### config.mk
export PLATFORM = asap7
export DESIGN_NAME = bcm_painter_flat
export DESIGN_NICKNAME = d
export VERILOG_FILES = /design/src/rtl/bcm_painter_if.sv /design/src/rtl/bcm_painter.sv /design/src/flat_wrapper.sv
export SDC_FILE = /design/constraint.sdc
export NUM_CORES = 1
export LEC_CHECK = 0
export BUFFER_PORTS_ARGS = -buffer_cell BUFx2_ASAP7_75t_R
export CAP_MARGIN = 40
export CORE_ASPECT_RATIO = 0.7
export CORE_MARGIN = 0.5
export CORE_UTILIZATION = 45
export CORNER = TC
export CTS_BUF_LIST = BUFx16f_ASAP7_75t_R
export DETAILED_ROUTE_END_ITERATION = 6
export GPL_ROUTABILITY_DRIVEN = 0
export PLACE_DENSITY = 0.69
export SLEW_MARGIN = 20
export SYNTH_ARGS = -nofsm -noshare
export SYNTH_HDL_FRONTEND = slang
export SYNTH_SLANG_ARGS = --single-unit
### constraint.sdc
# times in ps, capacitances in fF
create_clock -name clk -period 341 [get_ports clk]
set_clock_uncertainty 20 [all_clocks]
set_input_delay 0 -clock clk [delete_from_list [all_inputs] [get_ports clk]]
set_output_delay 0 -clock clk [all_outputs]
set_load 5 [all_outputs]
### src/rtl/bcm_painter_if.sv
// Scan-stream interface between the LED scan generator and bcm_painter.
// Carries the pixel request (master drives) and the registered rgb result (slave drives).
interface bcm_painter_if #(
  parameter int unsigned W_X     = 6,
  parameter int unsigned W_Y     = 6,
  parameter int unsigned W_FRAME = 13,
  parameter int unsigned W_SUB   = 8
);
  logic               in_valid;
  logic [W_FRAME-1:0] frame;
  logic [W_SUB-1:0]   subframe;
  logic [W_X-1:0]     x;
  logic [W_Y-1:0]     y;
  logic [1:0]         mode;
  logic               out_valid;
  logic [2:0]         rgb;

  modport master (
    output in_valid, frame, subframe, x, y, mode,
    input  out_valid, rgb
  );

  modport slave (
    input  in_valid, frame, subframe, x, y, mode,
    output out_valid, rgb
  );
endinterface

### src/rtl/bcm_painter.sv
// Test-pattern painter: per-pixel R/G/B intensity from a frame-latched pattern mode,
// compared against the BCM subframe. Optional gamma stage under BCM_PAINTER_GAMMA_EN.
module bcm_painter #(
  parameter int unsigned W_X        = 6,
  parameter int unsigned W_Y        = 6,
  parameter int unsigned W_FRAME    = 13,
  parameter int unsigned W_SUB      = 8,
  parameter int unsigned DEPTH      = 8,
  parameter int unsigned CHK_BIT    = 3,
  parameter int unsigned PHASE_BIT  = 5,
  parameter logic [1:0]  MODE_RESET = 2'd0
) (
  input  logic          clk,
  input  logic          reset,
  bcm_painter_if.slave  bus
);

  localparam int unsigned S      = DEPTH - W_X;
  localparam int unsigned T      = DEPTH - W_Y;
  localparam int unsigned W_PROD = 2 * DEPTH;
  localparam logic [DEPTH-1:0] FULL = '1;

  typedef enum logic [1:0] {
    MODE_SOLID    = 2'd0,
    MODE_GRADIENT = 2'd1,
    MODE_CHECKER  = 2'd2,
    MODE_SCROLL   = 2'd3
  } mode_e;

  // Frame-latched mode shadow
  logic [1:0]         mode_q, mode_d;
  logic [W_FRAME-1:0] frame_prev_q, frame_prev_d;

  // S1: intensities
  logic               s1_valid_q, s1_valid_d;
  logic               s1_solid_q, s1_solid_d;
  logic [DEPTH-1:0]   s1_r_q, s1_r_d;
  logic [DEPTH-1:0]   s1_g_q, s1_g_d;
  logic [DEPTH-1:0]   s1_b_q, s1_b_d;
  logic [DEPTH-1:0]   s1_sub_q, s1_sub_d;

`ifdef BCM_PAINTER_GAMMA_EN
  // Gamma stage
  logic               gm_valid_q, gm_valid_d;
  logic               gm_solid_q, gm_solid_d;
  logic [DEPTH-1:0]   gm_r_q, gm_r_d;
  logic [DEPTH-1:0]   gm_g_q, gm_g_d;
  logic [DEPTH-1:0]   gm_b_q, gm_b_d;
  logic [DEPTH-1:0]   gm_sub_q, gm_sub_d;

  function automatic logic [DEPTH-1:0] gamma_sq(input logic [DEPTH-1:0] i);
    logic [W_PROD-1:0] p;
    p = W_PROD'(i) * W_PROD'(i);
    return p[W_PROD-1:DEPTH];
  endfunction
`endif

  // S2: compare result
  logic               out_valid_q, out_valid_d;
  logic [2:0]         rgb_q, rgb_d;

  // Compare-stage sources (S1 or gamma stage)
  logic               cmp_valid, cmp_solid;
  logic [DEPTH-1:0]   cmp_r, cmp_g, cmp_b, cmp_sub;

  logic               new_frame;
  mode_e              mode_eff;
  logic               chk_on;
  logic [W_X-1:0]     scroll_v;
  logic [DEPTH-1:0]   x_scaled;

  always_comb begin
    mode_d       = mode_q;
    frame_prev_d = frame_prev_q;
    s1_r_d       = '0;
    s1_g_d       = '0;
    s1_b_d       = '0;
    chk_on       = 1'b0;
    scroll_v     = '0;

    // A new frame number latches the requested mode and applies it to this pixel
    new_frame = bus.in_valid && (bus.frame != frame_prev_q);
    if (new_frame) begin
      mode_d       = bus.mode;
      frame_prev_d = bus.frame;
    end
    mode_eff = mode_e'(new_frame ? bus.mode : mode_q);
    x_scaled = DEPTH'(bus.x) << S;

    unique case (mode_eff)
      MODE_SOLID: begin
        s1_r_d = '0;
      end
      MODE_GRADIENT: begin
        s1_r_d = x_scaled;
        s1_g_d = DEPTH'(bus.y) << T;
        s1_b_d = FULL - x_scaled;
      end
      MODE_CHECKER: begin
        chk_on = bus.x[CHK_BIT] ^ bus.y[CHK_BIT] ^ bus.frame[PHASE_BIT];
        s1_r_d = chk_on ? FULL : '0;
        s1_g_d = chk_on ? FULL : '0;
        s1_b_d = chk_on ? FULL : '0;
      end
      MODE_SCROLL: begin
        scroll_v = bus.x + bus.frame[W_X-1:0];
        s1_r_d   = DEPTH'(scroll_v) << S;
        s1_g_d   = DEPTH'(scroll_v) << S;
        s1_b_d   = DEPTH'(scroll_v) << S;
      end
      default: s1_r_d = '0;
    endcase

    s1_valid_d = bus.in_valid;
    s1_solid_d = (mode_eff == MODE_SOLID);
    s1_sub_d   = bus.subframe[DEPTH-1:0];

`ifdef BCM_PAINTER_GAMMA_EN
    gm_valid_d = s1_valid_q;
    gm_solid_d = s1_solid_q;
    gm_r_d     = gamma_sq(s1_r_q);
    gm_g_d     = gamma_sq(s1_g_q);
    gm_b_d     = gamma_sq(s1_b_q);
    gm_sub_d   = s1_sub_q;

    cmp_valid  = gm_valid_q;
    cmp_solid  = gm_solid_q;
    cmp_r      = gm_r_q;
    cmp_g      = gm_g_q;
    cmp_b      = gm_b_q;
    cmp_sub    = gm_sub_q;
`else
    cmp_valid  = s1_valid_q;
    cmp_solid  = s1_solid_q;
    cmp_r      = s1_r_q;
    cmp_g      = s1_g_q;
    cmp_b      = s1_b_q;
    cmp_sub    = s1_sub_q;
`endif

    // Solid mode bypasses the compare so legacy white stays fully on
    out_valid_d = cmp_valid;
    rgb_d       = cmp_solid ? 3'b111
                            : {cmp_b > cmp_sub, cmp_g > cmp_sub, cmp_r > cmp_sub};
  end

  always_ff @(posedge clk or posedge reset) begin
    if (reset) begin
      mode_q       <= MODE_RESET;
      frame_prev_q <= '0;
      s1_valid_q   <= 1'b0;
      s1_solid_q   <= 1'b0;
      s1_r_q       <= '0;
      s1_g_q       <= '0;
      s1_b_q       <= '0;
      s1_sub_q     <= '0;
`ifdef BCM_PAINTER_GAMMA_EN
      gm_valid_q   <= 1'b0;
      gm_solid_q   <= 1'b0;
      gm_r_q       <= '0;
      gm_g_q       <= '0;
      gm_b_q       <= '0;
      gm_sub_q     <= '0;
`endif
      out_valid_q  <= 1'b0;
      rgb_q        <= 3'b000;
    end else begin
      mode_q       <= mode_d;
      frame_prev_q <= frame_prev_d;
      s1_valid_q   <= s1_valid_d;
      s1_solid_q   <= s1_solid_d;
      s1_r_q       <= s1_r_d;
      s1_g_q       <= s1_g_d;
      s1_b_q       <= s1_b_d;
      s1_sub_q     <= s1_sub_d;
`ifdef BCM_PAINTER_GAMMA_EN
      gm_valid_q   <= gm_valid_d;
      gm_solid_q   <= gm_solid_d;
      gm_r_q       <= gm_r_d;
      gm_g_q       <= gm_g_d;
      gm_b_q       <= gm_b_d;
      gm_sub_q     <= gm_sub_d;
`endif
      out_valid_q  <= out_valid_d;
      rgb_q        <= rgb_d;
    end
  end

  assign bus.out_valid = out_valid_q;
  assign bus.rgb       = rgb_q;

endmodule
### src/flat_wrapper.sv
// flat-port wrapper written by rule: the top's interface ports become plain ports
module bcm_painter_flat 
#(
  parameter int unsigned W_X        = 6,
  parameter int unsigned W_Y        = 6,
  parameter int unsigned W_FRAME    = 13,
  parameter int unsigned W_SUB      = 8,
  parameter int unsigned DEPTH      = 8,
  parameter int unsigned CHK_BIT    = 3,
  parameter int unsigned PHASE_BIT  = 5,
  parameter logic [1:0]  MODE_RESET = 2'd0
)
  (clk, reset, bus_in_valid, bus_frame, bus_subframe, bus_x, bus_y, bus_mode, bus_out_valid, bus_rgb);
  bcm_painter_if #(.W_X(W_X), .W_Y(W_Y), .W_FRAME(W_FRAME), .W_SUB(W_SUB)) bus_i ();
  input  logic clk;
  input  logic reset;
  input wire logic [$bits(bus_i.in_valid)-1:0] bus_in_valid;
  input wire logic [$bits(bus_i.frame)-1:0] bus_frame;
  input wire logic [$bits(bus_i.subframe)-1:0] bus_subframe;
  input wire logic [$bits(bus_i.x)-1:0] bus_x;
  input wire logic [$bits(bus_i.y)-1:0] bus_y;
  input wire logic [$bits(bus_i.mode)-1:0] bus_mode;
  output wire logic [$bits(bus_i.out_valid)-1:0] bus_out_valid;
  output wire logic [$bits(bus_i.rgb)-1:0] bus_rgb;
  assign bus_i.in_valid = bus_in_valid;
  assign bus_i.frame = bus_frame;
  assign bus_i.subframe = bus_subframe;
  assign bus_i.x = bus_x;
  assign bus_i.y = bus_y;
  assign bus_i.mode = bus_mode;
  assign bus_out_valid = bus_i.out_valid;
  assign bus_rgb = bus_i.rgb;
  bcm_painter #(.W_X(W_X), .W_Y(W_Y), .W_FRAME(W_FRAME), .W_SUB(W_SUB), .DEPTH(DEPTH), .CHK_BIT(CHK_BIT), .PHASE_BIT(PHASE_BIT), .MODE_RESET(MODE_RESET)) u_core (.clk(clk), .reset(reset), .bus(bus_i));
endmodule
### asap7_excerpts/config.mk
# Some lines of asap7/config.mk
# A value set with ?= is a default, which the design's own settings replace.
export DONT_USE_CELLS          = *x1p*_ASAP7* *xp*_ASAP7*
export DONT_USE_CELLS          += SDF* ICG*
export IO_PLACER_H             ?= M4
export IO_PLACER_V             ?= M5
export PLACE_DENSITY ?= 0.60
export MIN_ROUTING_LAYER       ?= M2
export MIN_CLK_ROUTING_LAYER   ?= M4
export MAX_ROUTING_LAYER       ?= M7
### asap7_excerpts/tech.lef
# Some lines of asap7/lef/asap7_tech_1x_201209.lef
LAYER M2
  TYPE ROUTING ;
  DIRECTION HORIZONTAL ;
  WIDTH 0.018 ;
  PITCH 0.045 0.036 ;
END M2
LAYER M3
  TYPE ROUTING ;
  DIRECTION VERTICAL ;
  PITCH 0.036 ;
  WIDTH 0.018 ;
END M3
LAYER M4
  TYPE ROUTING ;
  DIRECTION HORIZONTAL ;
  PITCH 0.048 ;
  WIDTH 0.024 ;
END M4
LAYER M5
  TYPE ROUTING ;
  DIRECTION VERTICAL ;
  PITCH 0.048 ;
  WIDTH 0.024 ;
END M5
LAYER M6
  TYPE ROUTING ;
  DIRECTION HORIZONTAL ;
  PITCH 0.064 ;
  WIDTH 0.032 ;
END M6
LAYER M7
  TYPE ROUTING ;
  DIRECTION VERTICAL ;
  PITCH 0.064 ;
  WIDTH 0.032 ;
  TYPE ROUTING ;
  DIRECTION VERTICAL ;
END M7
# Some lines of asap7/lef/asap7sc7p5t_28_R_1x_220121a.lef
SITE asap7sc7p5t
  CLASS CORE ;
  SIZE 0.054 BY 0.270 ;
END asap7sc7p5t
### asap7_excerpts/setRC.tcl
# Some lines of asap7/setRC.tcl
# kohm/um and fF/um, for estimates until the routed wires are extracted.
set_layer_rc -layer M2 -resistance 4.62311E-02 -capacitance 1.84542E-01
set_layer_rc -layer M3 -resistance 3.63251E-02 -capacitance 1.53955E-01
set_layer_rc -layer M4 -resistance 2.03083E-02 -capacitance 1.89434E-01
set_layer_rc -layer M5 -resistance 1.93005E-02 -capacitance 1.71593E-01
set_layer_rc -layer M6 -resistance 1.18619E-02 -capacitance 1.76146E-01
set_layer_rc -layer M7 -resistance 1.25311E-02 -capacitance 1.47030E-01
set_wire_rc -signal -resistance 3.23151E-02 -capacitance 1.73323E-01
set_wire_rc -clock -resistance 5.13971E-02 -capacitance 1.44549E-01
### asap7_excerpts/cells.lib
/* An excerpt, not the whole library; the values are those that the flow read. Cells: for some kinds
   of gate, the type with the most total area after synthesis (run 1). Some cells of the worst setup
   path after synthesis (run 1) are included. Delay tables are given for some arcs of that path, cut
   to the rows and columns near its slews and loads. Of an arc's conditions, only those that set its
   delay on the path are kept. All files have the units and conditions of the first. Other cells,
   attributes and tables are omitted. */
/* asap7/lib/NLDM/asap7sc7p5t_AO_RVT_TT_nldm_211120.lib.gz */
library (asap7sc7p5t_AO_RVT_TT_nldm_211120) {
  delay_model : table_lookup;
  capacitive_load_unit (1,ff);
  leakage_power_unit : "1pW";
  time_unit : "1ps";
  voltage_unit : "1V";
  nom_temperature : 25;
  nom_voltage : 0.7;
  operating_conditions (PVT_0P7V_25C) {
    process : 1;
    temperature : 25;
    voltage : 0.7;
  }
  lu_table_template (delay_template_7x7_x1) {
    variable_1 : input_net_transition;
    variable_2 : total_output_net_capacitance;
  }
  cell (AO221x1_ASAP7_75t_R) {
    area : 0.1458;
    leakage_power () {
      value : 116.07;
    }
    pin (Y) {
      direction : output;
      function : "(A1 * A2) + (B1 * B2) + (C)";
      timing () {
        related_pin : "B1";
        timing_sense : positive_unate;
        timing_type : combinational;
        when : "(A1 * !A2 * B2 * !C)";
        cell_rise (delay_template_7x7_x1) {
          index_1 ("5, 10, 20");
          index_2 ("0.72, 1.44, 2.88");
          values ( \
            "23.0494, 26.8016, 33.2632", \
            "24.4789, 28.224, 34.6834", \
            "27.6661, 31.3968, 37.8571" \
          );
        }
      }
    }
    pin (A1) {
      direction : input;
      capacitance : 0.47191;
      rise_capacitance : 0.464921;
      fall_capacitance : 0.47191;
    }
    pin (A2) {
      direction : input;
      capacitance : 0.437606;
      rise_capacitance : 0.435392;
      fall_capacitance : 0.437606;
    }
    pin (B1) {
      direction : input;
      capacitance : 0.517836;
      rise_capacitance : 0.517645;
      fall_capacitance : 0.517836;
    }
    pin (B2) {
      direction : input;
      capacitance : 0.484954;
      rise_capacitance : 0.484954;
      fall_capacitance : 0.479405;
    }
    pin (C) {
      direction : input;
      capacitance : 0.481658;
      rise_capacitance : 0.475252;
      fall_capacitance : 0.481658;
    }
  }
}
/* asap7/lib/NLDM/asap7sc7p5t_INVBUF_RVT_TT_nldm_220122.lib.gz */
library (asap7sc7p5t_INVBUF_RVT_TT_nldm_211120) {
  lu_table_template (delay_template_7x7_x1) {
    variable_1 : input_net_transition;
    variable_2 : total_output_net_capacitance;
  }
  cell (BUFx6f_ASAP7_75t_R) {
    area : 0.1458;
    pin (Y) {
      direction : output;
      function : "A";
      timing () {
        related_pin : "A";
        timing_sense : positive_unate;
        timing_type : combinational;
        cell_rise (delay_template_7x7_x1) {
          index_1 ("10, 20, 40");
          index_2 ("2.88, 5.76, 11.52");
          values ( \
            "16.4199, 18.8364, 23.095", \
            "19.7255, 22.1322, 26.3731", \
            "24.7103, 27.1907, 31.4782" \
          );
        }
      }
    }
    pin (A) {
      direction : input;
      capacitance : 1.20287;
      rise_capacitance : 1.20169;
      fall_capacitance : 1.20287;
    }
  }
}
/* asap7/lib/NLDM/asap7sc7p5t_OA_RVT_TT_nldm_211120.lib.gz */
library (asap7sc7p5t_OA_RVT_TT_nldm_211120) {
  cell (OA21x2_ASAP7_75t_R) {
    area : 0.10206;
    leakage_power () {
      value : 177.822;
    }
    pin (Y) {
      direction : output;
      function : "(A1 * B) + (A2 * B)";
    }
    pin (A1) {
      direction : input;
      capacitance : 0.554684;
      rise_capacitance : 0.547145;
      fall_capacitance : 0.554684;
    }
    pin (A2) {
      direction : input;
      capacitance : 0.584891;
      rise_capacitance : 0.583924;
      fall_capacitance : 0.584891;
    }
    pin (B) {
      direction : input;
      capacitance : 0.572654;
      rise_capacitance : 0.572654;
      fall_capacitance : 0.565111;
    }
  }
}
/* asap7/lib/NLDM/asap7sc7p5t_SEQ_RVT_TT_nldm_220123.lib */
library (asap7sc7p5t_SEQ_RVT_TT_nldm_220123) {
  lu_table_template (delay_template_7x7) {
    variable_1 : input_net_transition;
    variable_2 : total_output_net_capacitance;
  }
  cell (DFFASRHQNx1_ASAP7_75t_R) {
    area : 0.37908;
    leakage_power () {
      value : 288.555;
    }
    pin (QN) {
      direction : output;
      function : "IQN";
      timing () {
        related_pin : "CLK";
        timing_sense : non_unate;
        timing_type : rising_edge;
        cell_fall (delay_template_7x7) {
          index_1 ("5, 10");
          index_2 ("1.44, 2.88, 5.76");
          values ( \
            "58.133, 67.2161, 80.6453", \
            "59.8579, 68.9454, 82.3745" \
          );
        }
      }
    }
    pin (CLK) {
      direction : input;
      capacitance : 0.462899;
      rise_capacitance : 0.462899;
      fall_capacitance : 0.461096;
    }
    pin (D) {
      direction : input;
      capacitance : 0.561679;
      rise_capacitance : 0.561679;
      fall_capacitance : 0.558755;
    }
    pin (RESETN) {
      direction : input;
      capacitance : 0.73979;
      rise_capacitance : 0.73979;
      fall_capacitance : 0.737324;
    }
    pin (SETN) {
      direction : input;
      capacitance : 1.07945;
      rise_capacitance : 1.07724;
      fall_capacitance : 1.07945;
    }
    ff (IQN,IQNN) {
      clear : "!SETN";
      clocked_on : "CLK";
      next_state : "!D";
      preset : "!RESETN";
    }
  }
}
/* asap7/lib/NLDM/asap7sc7p5t_SIMPLE_RVT_TT_nldm_211120.lib.gz */
library (asap7sc7p5t_SIMPLE_RVT_TT_nldm_211120) {
  lu_table_template (delay_template_7x7_x1) {
    variable_1 : input_net_transition;
    variable_2 : total_output_net_capacitance;
  }
  cell (OR4x1_ASAP7_75t_R) {
    area : 0.10206;
    pin (Y) {
      direction : output;
      function : "(A) + (B) + (C) + (D)";
      timing () {
        related_pin : "D";
        timing_sense : positive_unate;
        timing_type : combinational;
        cell_fall (delay_template_7x7_x1) {
          index_1 ("10, 20, 40, 80");
          index_2 ("1.44, 2.88");
          values ( \
            "41.7428, 48.3407", \
            "43.6281, 50.2253", \
            "47.0284, 53.5922", \
            "52.0525, 58.8766" \
          );
        }
      }
    }
    pin (A) {
      direction : input;
      capacitance : 0.596175;
      rise_capacitance : 0.596175;
      fall_capacitance : 0.592498;
    }
    pin (B) {
      direction : input;
      capacitance : 0.551855;
      rise_capacitance : 0.541074;
      fall_capacitance : 0.551855;
    }
    pin (C) {
      direction : input;
      capacitance : 0.547777;
      rise_capacitance : 0.537029;
      fall_capacitance : 0.547777;
    }
    pin (D) {
      direction : input;
      capacitance : 0.567232;
      rise_capacitance : 0.554792;
      fall_capacitance : 0.567232;
    }
  }
  cell (XNOR2x1_ASAP7_75t_R) {
    area : 0.17496;
    pin (Y) {
      direction : output;
      function : "(A * B) + (!A * !B)";
      timing () {
        related_pin : "B";
        timing_sense : positive_unate;
        timing_type : combinational;
        when : "A";
        cell_fall (delay_template_7x7_x1) {
          index_1 ("20, 40, 80");
          index_2 ("0.72, 1.44");
          values ( \
            "22.696, 25.1206", \
            "28.4958, 30.9651", \
            "36.5114, 39.0664" \
          );
        }
      }
    }
    pin (A) {
      direction : input;
      capacitance : 1.51956;
      rise_capacitance : 1.48636;
      fall_capacitance : 1.51956;
    }
    pin (B) {
      direction : input;
      capacitance : 1.51635;
      rise_capacitance : 1.50544;
      fall_capacitance : 1.51635;
    }
  }
  cell (XNOR2x2_ASAP7_75t_R) {
    area : 0.16038;
    leakage_power () {
      value : 236.537;
    }
    pin (Y) {
      direction : output;
      function : "(A * B) + (!A * !B)";
    }
    pin (A) {
      direction : input;
      capacitance : 0.972655;
      rise_capacitance : 0.968393;
      fall_capacitance : 0.972655;
    }
    pin (B) {
      direction : input;
      capacitance : 0.940348;
      rise_capacitance : 0.940348;
      fall_capacitance : 0.83577;
    }
  }
}
Cells and area after synthesis (run 1), for the excerpt's cell types
Instances and area: DFFASRHQNx1 (count 49, area 18.575 um^2); AO221x1 (count 19, area 2.770 um^2); XNOR2x2 (count 15, area 2.406 um^2); OA21x2 (count 21, area 2.143 um^2); XNOR2x1 (count 8, area 1.400 um^2); OR4x1 (count 6, area 0.612 um^2); BUFx6f (count 2, area 0.292 um^2); types not in the excerpt (24) (count 142, area 13.020 um^2); total (count 262, area 41.218 um^2).

Cell delays on the worst setup path before layout (run 1)
OpenSTA, ideal clock, no wires.

Kind: register -> register. Clock arrival at the launching flip-flop: 0.0 ps.

Arcs: DFFASRHQNx1 (pins CLK to QN, edges rise to fall, input transition 0.0 ps, fanout 2, load 2.47 fF, arc delay 62.9 ps); XNOR2x1 (pins B to Y, edges fall to fall, input transition 35.2 ps, fanout 1, load 0.57 fF, arc delay 26.6 ps); OR4x1 (pins D to Y, edges fall to fall, input transition 13.6 ps, fanout 3, load 1.86 fF, arc delay 44.3 ps); OR4x1 (pins D to Y, edges fall to fall, input transition 22.0 ps, fanout 3, load 2.10 fF, arc delay 47.0 ps); NAND2x1 (pins B to Y, edges fall to rise, input transition 23.6 ps, fanout 6, load 3.73 fF, arc delay 27.4 ps); AO32x1 (pins A3 to Y, edges rise to rise, input transition 40.5 ps, fanout 1, load 1.20 fF, arc delay 31.4 ps); BUFx6f (pins A to Y, edges rise to rise, input transition 17.8 ps, fanout 10, load 5.53 fF, arc delay 21.2 ps); BUFx6f (pins A to Y, edges rise to rise, input transition 12.6 ps, fanout 10, load 5.83 fF, arc delay 19.7 ps); AO221x1 (pins B1 to Y, edges rise to rise, input transition 12.9 ps, fanout 1, load 0.56 fF, arc delay 24.6 ps).

Arrival time: 305.1 ps. Required time: 299.0 ps. Path slack: -6.1 ps.

==> results of run 1 <==
## placed cells by master (no fill, tap or decap), types with 5 or more instances in the layout
master	instances
AO221x1	19
DFFASRHQNx1	49
NOR2x1	5
OA21x2	21
OR4x1	6
XNOR2x2	15
XOR2x2	7
BUFx16f	5
NAND2x1	19
TIEHIx1	49
AND2x2	12
XNOR2x1	8
OR3x1	5
INVx1	38
AO21x1	8
MAJx2	5
OAI21x1	5
OA211x2	6
BUFx2	139
BUFx3	11
## cell families (layout without fill, tap and decap cells)
logic type,count (synthesis),count (layout),synth area share
other,1,49,0.00106
xor gates and xnor gates,30,30,0.120
and+or+nand+nor,59,59,0.135
AOI/OAI and AO/OA,66,67,0.201
buffers and inverters,49,199,0.0626
adders and majority gates,8,8,0.0308
DFF,49,49,0.451
## timing repair
action	CTS	global route
gates cloned	1	0
hold buffers	98	0
setup endpoints to repair	19	24
hold endpoints to repair	93	0
setup buffers	0	4
pin swaps	1	3
## cell type report
cell class,instances,area (sq um),share of cell area
clock inverters,3,0.204,0.00355
inverters,39,1.72,0.0299
tie cells,49,2.14,0.0373
flip-flops and latches,49,18.6,0.323
repair buffers,152,11.4,0.198
clock buffers,5,1.60,0.0279
well taps,58,1.69,0.0294
multi-input cells,164,20.1,0.350
## through the flow
step / setup slack, ps / instances / hold slack [ps] / TNS (ps) / utilization
after floorplan: -5.95 / 310 / -30.4 / -49.4 / -
after global placement: -9.47 / 408 / -14.6 / -144 / 0.538
after detailed placement: -13.6 / 408 / -14.5 / -218 / 0.538
after CTS: 1.99 / 515 / 0.287 / 0 / 0.640
after global routing: -5.72 / 519 / 0.647 / -46.2 / 0.644
final: 2.86 / 519 / 1.06 / 0 / 0.644
## layer usage
layer | vias up | routed length [microns] | track usage | share of wire
M3 | 181 | 389 | 0.181 | 0.49
M4 | 33 | 70 | 0.0349 | 0.088
M5 | 0 | 21 | 0.0232 | 0.026
M2 | 1683 | 311 | 0.210 | 0.39
M6 | 0 | 0 | 0 | 0
M7 | - | 0 | 0 | 0
M1 | 1218 | - | - | -
## worst reg2reg max path: cells and delay by family, from the launching register on
kind | cells | stage delay (ps)
AOI/OAI and AO/OA | 2 | 63
xor gates and xnor gates | 1 | 39
buffers and inverters | 1 | 26
DFF | 1 | 64
and+or+nand+nor | 3 | 107
## sequential cells by signal, indices dropped and copies added (netlist names)
register / count
u_core.frame_prev_q: 13
u_core.cmp_sub: 8
u_core.cmp_b: 7
u_core.cmp_r: 7
u_core.cmp_g: 6
u_core.bus.rgb: 3
u_core.mode_q: 2
u_core.bus.out_valid: 1
u_core.cmp_solid: 1
u_core.cmp_valid: 1
## power groups by stage
stage	combinational (W)	clock, W	sequential, W
2_1_floorplan	0.000119	0	0.000189
3_3_place_gp	0.000141	0	0.000193
3_5_place_dp	0.000142	0	0.000193
4_1_cts	0.000161	0.000173	0.000191
5_1_grt	0.000171	0.000177	0.000192
6_report	0.000164	0.000170	0.000191
## final timing paths
check	depth (start not counted)	startpoint	slack, ps	to
max	7	u_core.frame_prev_q[12]	3	u_core.cmp_g[2]
min	4	bus_y[3]	1	u_core.cmp_g[5]
max reg2reg	7	u_core.frame_prev_q[12]	3	u_core.cmp_g[2]
min reg2reg	1	u_core.cmp_valid	27	u_core.bus.out_valid
max in group asynchronous	3	reset	250	u_core.frame_prev_q[0]
min in group asynchronous	3	reset	3	u_core.cmp_sub[6]
==> summary.md, run 1 <==
| Metric | Value |
|---|---|
| CTS Root Cell | `BUFx16f` |
| Hold Path Class | `in2reg` |
| Crit-path cells | `XNOR2x2, OR3x1, OR4x1, NAND2x1, AO32x1, BUFx6f, AO221x1` |
| Iteration-0 DRC Markers | `84` |
| CTS tree | `built` |
| Syn Std Cell Area | `41.2 sq um` |
| Die area | `112 sq um` |
| Routed len/inst | `1.53 microns` |
| N_diodes | `0` |
| Total number of vias | `3115` |
| Most common cell in the netlist | `DFFASRHQNx1` |
| Synth top area share | `0.451` |
| Worst-path clk slew | `12 ps` |
| DRC | `0` |
| Clk sink count | `49` |
| Worst skew pair latency | `42 ps` |
| FMAX | `2.96 GHz` |
| #FFs+latches synth | `49` |
| CP Launch Type | `flop` |
| Die Y | `9.01 microns` |
| Area Overhead vs Synth | `39.4%` |
| RSZ-0062 raised after global routing | `yes` |
| Seq/Total Area, Yosys | `0.451` |
| # rows | `29` |
| Synth area leaders | `DFFASRHQNx1 45%, AO221x1 6.7%, XNOR2x2 5.8%` |
| Switch Pwr | `0.000156 W` |
| Filler cells | `437` |
| H-tree Lvls | `2` |
| Number of setup violations in the final report | `0` |
| Hold Violations, Final | `0` |
| Max Cap Viol | `0` |
| Worst Path Required | `343 ps` |
| Clock buffer depth | `2` |
| Minimum clock period | `338 ps` |
| Placeable Area | `89.2 sq um` |
| GRT Overall Usage | `0.0915` |
| Routed vias/inst | `6.00` |
| CP Capture Type | `flop` |
| Worst-path maximum fanout | `19` |
| Max stage delay on crit path | `64 ps` |
| Worst Tran Pin Value | `218 ps` |
| Final HPWL DP | `523 microns` |
| Asr flop ratio synth | `1.00` |
| Clock Power Share | `0.324` |
| Top cell types by occurrence after synthesis | `49 x DFFASRHQNx1, 39 x INVx1, 21 x OA21x2` |
| Resize count post-CTS | `0` |
| Leak | `38.3 nW` |
| Fin crit share | `0.992` |
| # nets final | `501` |
| CP Class | `reg2reg` |
| Largest area contributor in the netlist | `DFFASRHQNx1` |
| Crit path buffers/inverters | `1` |
| Share of cells above drive strength 1 | `0.508` |
| Pint | `0.000369 W` |
| Mean post-synth cell area | `0.157 sq um` |
| Port bufs | `41` |
| Register share of total power | `0.364` |
| CP top delay family | `simple AND/OR/NAND/NOR gates` |
| Worst path arrival time | `340 ps` |
| Global-route wire length before repair | `1.26 mm` |
| Gate power share | `0.313` |
| Width of the chip | `12.4 microns` |
| Total grt overflow | `0` |
| Maximum vdd drop | `2.83 mV` |
| CP max stage cell | `DFFASRHQNx1` |
| Vias in the first global route | `2993` |
| Total power | `0.000525 W` |
| DRT Pass-1 Iters | `4` |
| Switching share of total power | `0.297` |
| Synthesized instance count | `262` |
| WL final | `793 microns` |
| CTS buffer count | `5` |
| Placed cell areas | `48.0 sq um` |
| Slew Limit Headroom | `0.320` |
| Routed Antenna Nets | `0` |
| Initial core utilization | `0.462` |
| Pwr dens | `9140 nW/um^2` |
| IO Count | `42` |
| Status | `finished clean` |
| Main flop type after synthesis | `DFFASRHQNx1` |
| Pin count of the biggest net entering global routing | `50` |
| Yosys warnings | `1` |
| Slew Viols, Final | `0` |
| Post-route cell area | `57.5 sq um` |
| Distinct cell type count after synthesis | `31` |
No activity file was read; power rests on OpenSTA's default activity.
==> run 2: changes to the inputs <==
Settings changed: CELL_PAD_IN_SITES_DETAIL_PLACEMENT set to 1, CELL_PAD_IN_SITES_GLOBAL_PLACEMENT set to 2, CORE_UTILIZATION 45 to 36, PLACE_DENSITY 0.69 to unset, PLACE_DENSITY_LB_ADDON set to 0.1.
==> run 2 against run 1 <==
  * Routed wire length is 3.2% higher
  * Largest power group unchanged
  * Sequential share of layout area shrank 0.31 points
  * Clock-buffer cell count stayed put
  * Final cell count grew 1.7%
==> summary.md, run 2 (synthesized netlist as in run 1, its figures left out) <==
| Metric | Value |
|---|---|
| Commonest cells after routing, fill and taps aside | `139 x BUFx2, 49 x DFFASRHQNx1, 49 x TIEHIx1 (unchanged)` |
| Vias in the first global route | `3112 (was 2993)` |
| FMAX | `2.94 GHz (was 2.96 GHz)` |
| Leak | `39.0 nW (was 38.3 nW)` |
| Final worst slack | `0.565 ps (was 2.86 ps)` |
| Min-delay src | `bus_x[3] (was bus_y[3])` |
| Max Cap Viol | `0 (unchanged)` |
| Pin count of the biggest net entering global routing | `50 (unchanged)` |
| CP max stage cell | `DFFASRHQNx1 (unchanged)` |
| Reg2Reg Capture Point | `u_core.cmp_g[2] (unchanged)` |
| Worst path arrival time | `344 ps (was 340 ps)` |
| Port bufs | `41 (unchanged)` |
| Width of the chip | `13.8 microns (was 12.4 microns)` |
| Number of setup violations in the final report | `0 (unchanged)` |
| Hold Path Class | `in2reg (unchanged)` |
| Clock buffer depth | `2 (unchanged)` |
| Total number of vias | `3094 (was 3115)` |
| Initial core utilization | `0.363 (was 0.462)` |
| Global-route wire length before repair | `1.35 mm (was 1.26 mm)` |
| Commonest non-fill, non-tap cell in the layout | `BUFx2 (unchanged)` |
| Worst-path clk slew | `12 ps (about the same)` |
| CP Launch Type | `flop (unchanged)` |
| Resize count post-CTS | `0 (unchanged)` |
| Max stage delay on crit path | `67 ps (was 64 ps)` |
| CTS Root Cell | `BUFx16f (unchanged)` |
| Hold path cells | `4 (unchanged)` |
| DRC | `0 (unchanged)` |
| Hold path endpoint | `u_core.cmp_b[5] (was u_core.cmp_g[5])` |
| Routed Antenna Nets | `0 (unchanged)` |
| CP Capture Type | `flop (unchanged)` |
| N_diodes | `0 (unchanged)` |
| CP top delay family | `simple AND/OR/NAND/NOR gates (unchanged)` |
| Iteration-0 DRC Markers | `54 (was 84)` |
| Maximum vdd drop | `3.07 mV (was 2.83 mV)` |
| Total power | `0.000526 W (was 0.000525 W)` |
| IO Count | `42 (unchanged)` |
| Routed len/inst | `1.55 microns (was 1.53 microns)` |
| RSZ-0062 raised after global routing | `yes (unchanged)` |
| Dpl ws | `0.477 ps (was -13.6 ps)` |
| Placeable Area | `114 sq um (was 89.2 sq um)` |
| Filler cells | `793 (was 437)` |
| CTS tree | `built (unchanged)` |
| WL final | `818 microns (was 793 microns)` |
| Worst-path maximum fanout | `19 (unchanged)` |
| Pwr dens | `9060 nW/um^2 (was 9140 nW/um^2)` |
| Worst Tran Pin Value | `223 ps (was 218 ps)` |
| Worst Path Required | `344 ps (was 343 ps)` |
| Worst reg2reg startpoint | `u_core.frame_prev_q[6] (was u_core.frame_prev_q[12])` |
| # nets final | `502 (was 501)` |
| # rows | `33 (was 29)` |
| Crit path buffers/inverters | `1 (unchanged)` |
| Routed vias/inst | `5.86 (was 6.00)` |
| Minimum clock period | `340 ps (was 338 ps)` |
| Die area | `137 sq um (was 112 sq um)` |
| GRT Overall Usage | `0.0767 (was 0.0915)` |
| Die Y | `9.95 microns (was 9.01 microns)` |
| Total grt overflow | `0 (unchanged)` |
| Flop-to-flop setup slack | `0.6 ps (was 3 ps)` |
| H-tree Lvls | `2 (unchanged)` |
| Final HPWL DP | `564 microns (was 523 microns)` |
| Clk sink count | `49 (unchanged)` |
| Max reg flops | `13 (unchanged)` |
| CP Class | `reg2reg (unchanged)` |
| R2r worst-path depth | `7 (unchanged)` |
| DRT Pass-1 Iters | `4 (unchanged)` |
| Area Overhead vs Synth | `40.7% (was 39.4%)` |
| Status | `finished clean (unchanged)` |
| Fin crit share | `0.998 (was 0.992)` |
| Critical Path Most Common Cell | `OR4x1` |
| Hold Violations, Final | `0 (unchanged)` |
| Slew Limit Headroom | `0.302 (was 0.320)` |
| Share of cells above drive strength 1 | `0.511 (was 0.508)` |
| CTS buffer count | `5 (unchanged)` |
| Largest Register | `u_core.frame_prev_q (unchanged)` |
| Slew Viols, Final | `0 (unchanged)` |
| Worst skew pair latency | `42 ps (about the same)` |
| Crit-path cells | `XNOR2x1, OR4x1, OR4x1, NAND2x1, AO32x1, BUFx6f, AO221x1 (was XNOR2x2, OR3x1, OR4x1, NAND2x1, AO32x1, BUFx6f, AO221x1)` |
run 2: metal layers:
metal | vias up | routed length [microns] | GRT usage
M1 | 1222 | - | -
M6 | 0 | 0 | 0
M3 | 95 | 386 | 0.152
M7 | - | 0 | 0
M2 | 1746 | 374 | 0.181
M4 | 31 | 40 | 0.0245
M5 | 0 | 16 | 0.0165
run 2: worst register-to-register path: cells and delay by family, from the launching register on:
family	cells	stage delay, ps
XOR/XNOR	1	28
AO/OA/AOI/OAI	2	66
buffers and inverters	1	25
flip-flops	1	67
AND/OR/NAND/NOR	3	117
run 2: power by group:
group / leakage [nW] / internal (W) / total [W] / switching, W
registers: 8.72 / 0.000171 / 0.000189 / 0.0000186
clock network: 2.71 / 0.000104 / 0.000169 / 0.0000658
logic: 27.5 / 0.0000954 / 0.000167 / 0.0000713
total: 39.0 / 0.000370 / 0.000526 / 0.000156
run 2: cell type report:
type,count,area [sq um],area share
clock inverters,3,0.175,0.00302
well taps,66,1.92,0.0332
tie cells,49,2.14,0.0369
inverters,39,1.72,0.0297
clock buffers,5,1.60,0.0276
multi-input cells,163,20.0,0.345
flip-flops and latches,49,18.6,0.320
repair buffers,154,11.9,0.204
run 2: repair_timing:
item / in CTS / in global routing
setup buffers: 1 / 4
pin swaps: 0 / 7
endpoints found under the setup margin: 1 / 19
hold buffers: 98 / 0
endpoints found under the hold margin: 91 / 0
run 2: per-stage QoR:
step | utilization | setup TNS (ps) | hold slack, ps | cell area, sq um | instances
after floorplan | - | -49.4 | -30.4 | 43.4 | 310
after global placement | 0.428 | 0 | -14.6 | 48.6 | 417
after detailed placement | 0.428 | 0 | -14.5 | 48.6 | 417
after CTS | 0.507 | 0 | 0.0270 | 57.6 | 524
after global routing | 0.511 | -78.4 | 1.62 | 58.0 | 528
final | 0.511 | 0 | 1.07 | 58.0 | 528
run 2: worst max path at each step:
stage / start / end / slack, ps / cells past startpoint
6_report: u_core.frame_prev_q[6] / u_core.cmp_g[2] / 0.6 / 7
5_1_grt: u_core.frame_prev_q[7] / u_core.cmp_g[7] / -7 / 7
4_1_cts: u_core.frame_prev_q[7] / u_core.cmp_g[7] / 0.4 / 7
3_5_place_dp: u_core.frame_prev_q[9] / u_core.cmp_g[5] / 0.5 / 7
3_3_place_gp: u_core.frame_prev_q[7] / u_core.cmp_g[5] / 5 / 7
2_1_floorplan: u_core.frame_prev_q[10] / u_core.cmp_b[5] / -6 / 8
==> run 3: changes to the inputs <==
Settings changed: ABC_AREA set to 0, CORE_MARGIN 0.5 to 1.2.
==> run 3 against run 2 <==
  * Flip-flop and latch count stayed put
  * Total power increased by 1.7%
  * Register-to-register slack barely moved
  * Non-clock buffer count increased by 18
  * Sequential share of layout area is 0.82 points lower
  * Via count rose by 4.9%
  * Final cell count rose by 3.0%
  * Critical path type unchanged
  * Largest cell class unchanged
==> summary.md, run 3 (synthesized netlist as in run 1, its figures left out) <==
| Metric | Value |
|---|---|
| Critical Path Most Common Cell | `OR4x1 (unchanged)` |
| Initial core utilization | `0.374 (was 0.363)` |
| CP Launch Type | `flop (unchanged)` |
| Vias in the first global route | `3184 (was 3112)` |
| CP Capture Type | `flop (unchanged)` |
| Port bufs | `41 (unchanged)` |
| Global-route wire length before repair | `1.50 mm (was 1.35 mm)` |
| Worst-path clk slew | `12 ps (about the same)` |
| Share of cells above drive strength 1 | `0.529 (was 0.511)` |
| Die Y | `11.4 microns (was 9.95 microns)` |
| Placeable Area | `110 sq um (was 114 sq um)` |
| CTS Root Cell | `BUFx16f (unchanged)` |
| Clock buffer depth | `2 (unchanged)` |
| Pwr dens | `8980 nW/um^2 (was 9060 nW/um^2)` |
| CP Class | `reg2reg (unchanged)` |
| Number of setup violations in the final report | `0 (unchanged)` |
| Post-route cell area | `59.5 sq um (was 58.0 sq um)` |
| Commonest non-fill, non-tap cell in the layout | `BUFx2 (unchanged)` |
| Max stage delay on crit path | `66 ps (was 67 ps)` |
| Leak | `41.0 nW (was 39.0 nW)` |
| Hold Violations, Final | `0 (unchanged)` |
| Finished Layout Cells | `544 (was 528)` |
| Placed insts | `418 (was 417)` |
| Minimum clock period | `339 ps (was 340 ps)` |
| TNS Setup | `0 ps (unchanged)` |
| N_diodes | `0 (unchanged)` |
| CP max stage cell | `DFFASRHQNx1 (unchanged)` |
| Worst path arrival time | `342 ps (was 344 ps)` |
| Largest Register | `u_core.frame_prev_q (unchanged)` |
| Max Cap Viol | `0 (unchanged)` |
| Placed cell areas | `48.8 sq um (was 48.6 sq um)` |
| Hold Path Class | `in2reg (unchanged)` |
| Max reg flops | `13 (unchanged)` |
| CTS tree | `built (unchanged)` |
| Total power | `0.000535 W (was 0.000526 W)` |
| Total number of vias | `3246 (was 3094)` |
| Iteration-0 DRC Markers | `85 (was 54)` |
| Commonest cells after routing, fill and taps aside | `143 x BUFx2, 49 x DFFASRHQNx1, 49 x TIEHIx1 (was 139 x BUFx2, 49 x DFFASRHQNx1, 49 x TIEHIx1)` |
| RSZ-0062 raised after global routing | `yes (unchanged)` |
| GRT Overall Usage | `0.0687 (was 0.0767)` |
| Maximum vdd drop | `3.19 mV (was 3.07 mV)` |
| Area Overhead vs Synth | `44.4% (was 40.7%)` |
| Final HPWL DP | `613 microns (was 564 microns)` |
| Clk sink count | `49 (unchanged)` |
| Crit-path cells | `XNOR2x1, OR4x1, OR4x1, NAND2x1, AO32x1, BUFx6f, AO221x1 (unchanged)` |
| DRC | `0 (unchanged)` |
| Total grt overflow | `0 (unchanged)` |
| IO Count | `42 (unchanged)` |
| DRT Pass-1 Iters | `6 (was 4)` |
| FMAX | `2.95 GHz (was 2.94 GHz)` |
| Fin crit share | `0.994 (was 0.998)` |
| Status | `finished clean (unchanged)` |
| Routed Antenna Nets | `0 (unchanged)` |
| # nets final | `520 (was 502)` |
| Slew Limit Headroom | `0.281 (was 0.302)` |
| Width of the chip | `15.2 microns (was 13.8 microns)` |
| Worst skew pair latency | `43 ps (was 42 ps)` |
| Pin count of the biggest net entering global routing | `50 (unchanged)` |
| Worst-path maximum fanout | `19 (unchanged)` |
| Worst Tran Pin Value | `230 ps (was 223 ps)` |
| # rows | `32 (was 33)` |
| WL final | `916 microns (was 818 microns)` |
| H-tree Lvls | `2 (unchanged)` |
| Die area | `172 sq um (was 137 sq um)` |
| Routed vias/inst | `5.97 (was 5.86)` |
| CTS buffer count | `5 (unchanged)` |
| Slew Viols, Final | `0 (unchanged)` |
| Routed len/inst | `1.68 microns (was 1.55 microns)` |
| Worst Path Required | `344 ps (about the same)` |
-- run 3: cell count changes in the layout (fill, tap and decap cells not counted) --
| cell | change |
|---|---|
| BUFx3 | +14 |
| AND2x2 | -1 |
| AND2x4 | +1 |
| BUFx2 | +4 |
-- run 3: metal layers --
layer	up-vias	global-route usage	routed length, microns
M1	1261	-	-
M2	1842	0.164	415
M3	112	0.128	406
M4	31	0.0206	55
M5	0	0.0244	40
M6	0	0	0
M7	-	0	0
-- run 3: final timing paths --
check / cells past startpoint / end / from / slack, ps
worst max-delay path: 7 / u_core.cmp_g[2] / u_core.frame_prev_q[10] / 2
worst min-delay path: 4 / u_core.cmp_g[5] / bus_y[3] / 1
worst max register to register: 7 / u_core.cmp_g[2] / u_core.frame_prev_q[10] / 2
worst min register to register: 1 / u_core.bus.out_valid / u_core.cmp_valid / 27
max in group asynchronous: 3 / u_core.cmp_b[3] / reset / 245
min in group asynchronous: 3 / u_core.cmp_solid / reset / 4
-- run 3: worst max-delay path, delay by kind of cell (launching register included) --
kind / cells / cell delay, ps
DFF: 1 / 66
buffers and inverters: 1 / 24
xor gates and xnor gates: 1 / 28
and+or+nand+nor: 3 / 114
AOI/OAI and AO/OA: 2 / 61
-- run 3: cell type report --
cell class | instances | area, sq um
multi-input combinational | 163 | 20.1
tap | 64 | 1.87
inverter | 39 | 1.72
clock buffer | 5 | 1.60
fill | 767 | 50.6
tie | 49 | 2.14
clock inverter | 3 | 0.175
timing repair buffer | 172 | 13.4
sequential | 49 | 18.6
-- run 3: repair_timing --
action,in CTS,in global routing
gates resized for setup,1,0
setup buffers,7,9
cloned,1,0
endpoints found under the setup margin,18,19
hold buffers,101,0
endpoints found under the hold margin,93,0
pin swaps,9,7
-- run 3: stage by stage --
| step | hold slack (ps) | util | worst slack (ps) |
|---|---|---|---|
| finish | 1.34 | 0.541 | 2.01 |
| global route | 2.02 | 0.541 | -6.45 |
| CTS | -0.160 | 0.533 | 0.339 |
| detailed placement | -14.5 | 0.443 | -0.862 |
| global placement | -14.6 | 0.443 | 0.166 |
| floorplan | -30.4 | - | -5.95 |
-- run 3: power by group --
part	total, W	switching, W	internal, W
Clock	0.000170	0.0000663	0.000104
Sequential	0.000189	0.0000181	0.000171
Combinational	0.000176	0.0000747	0.000101
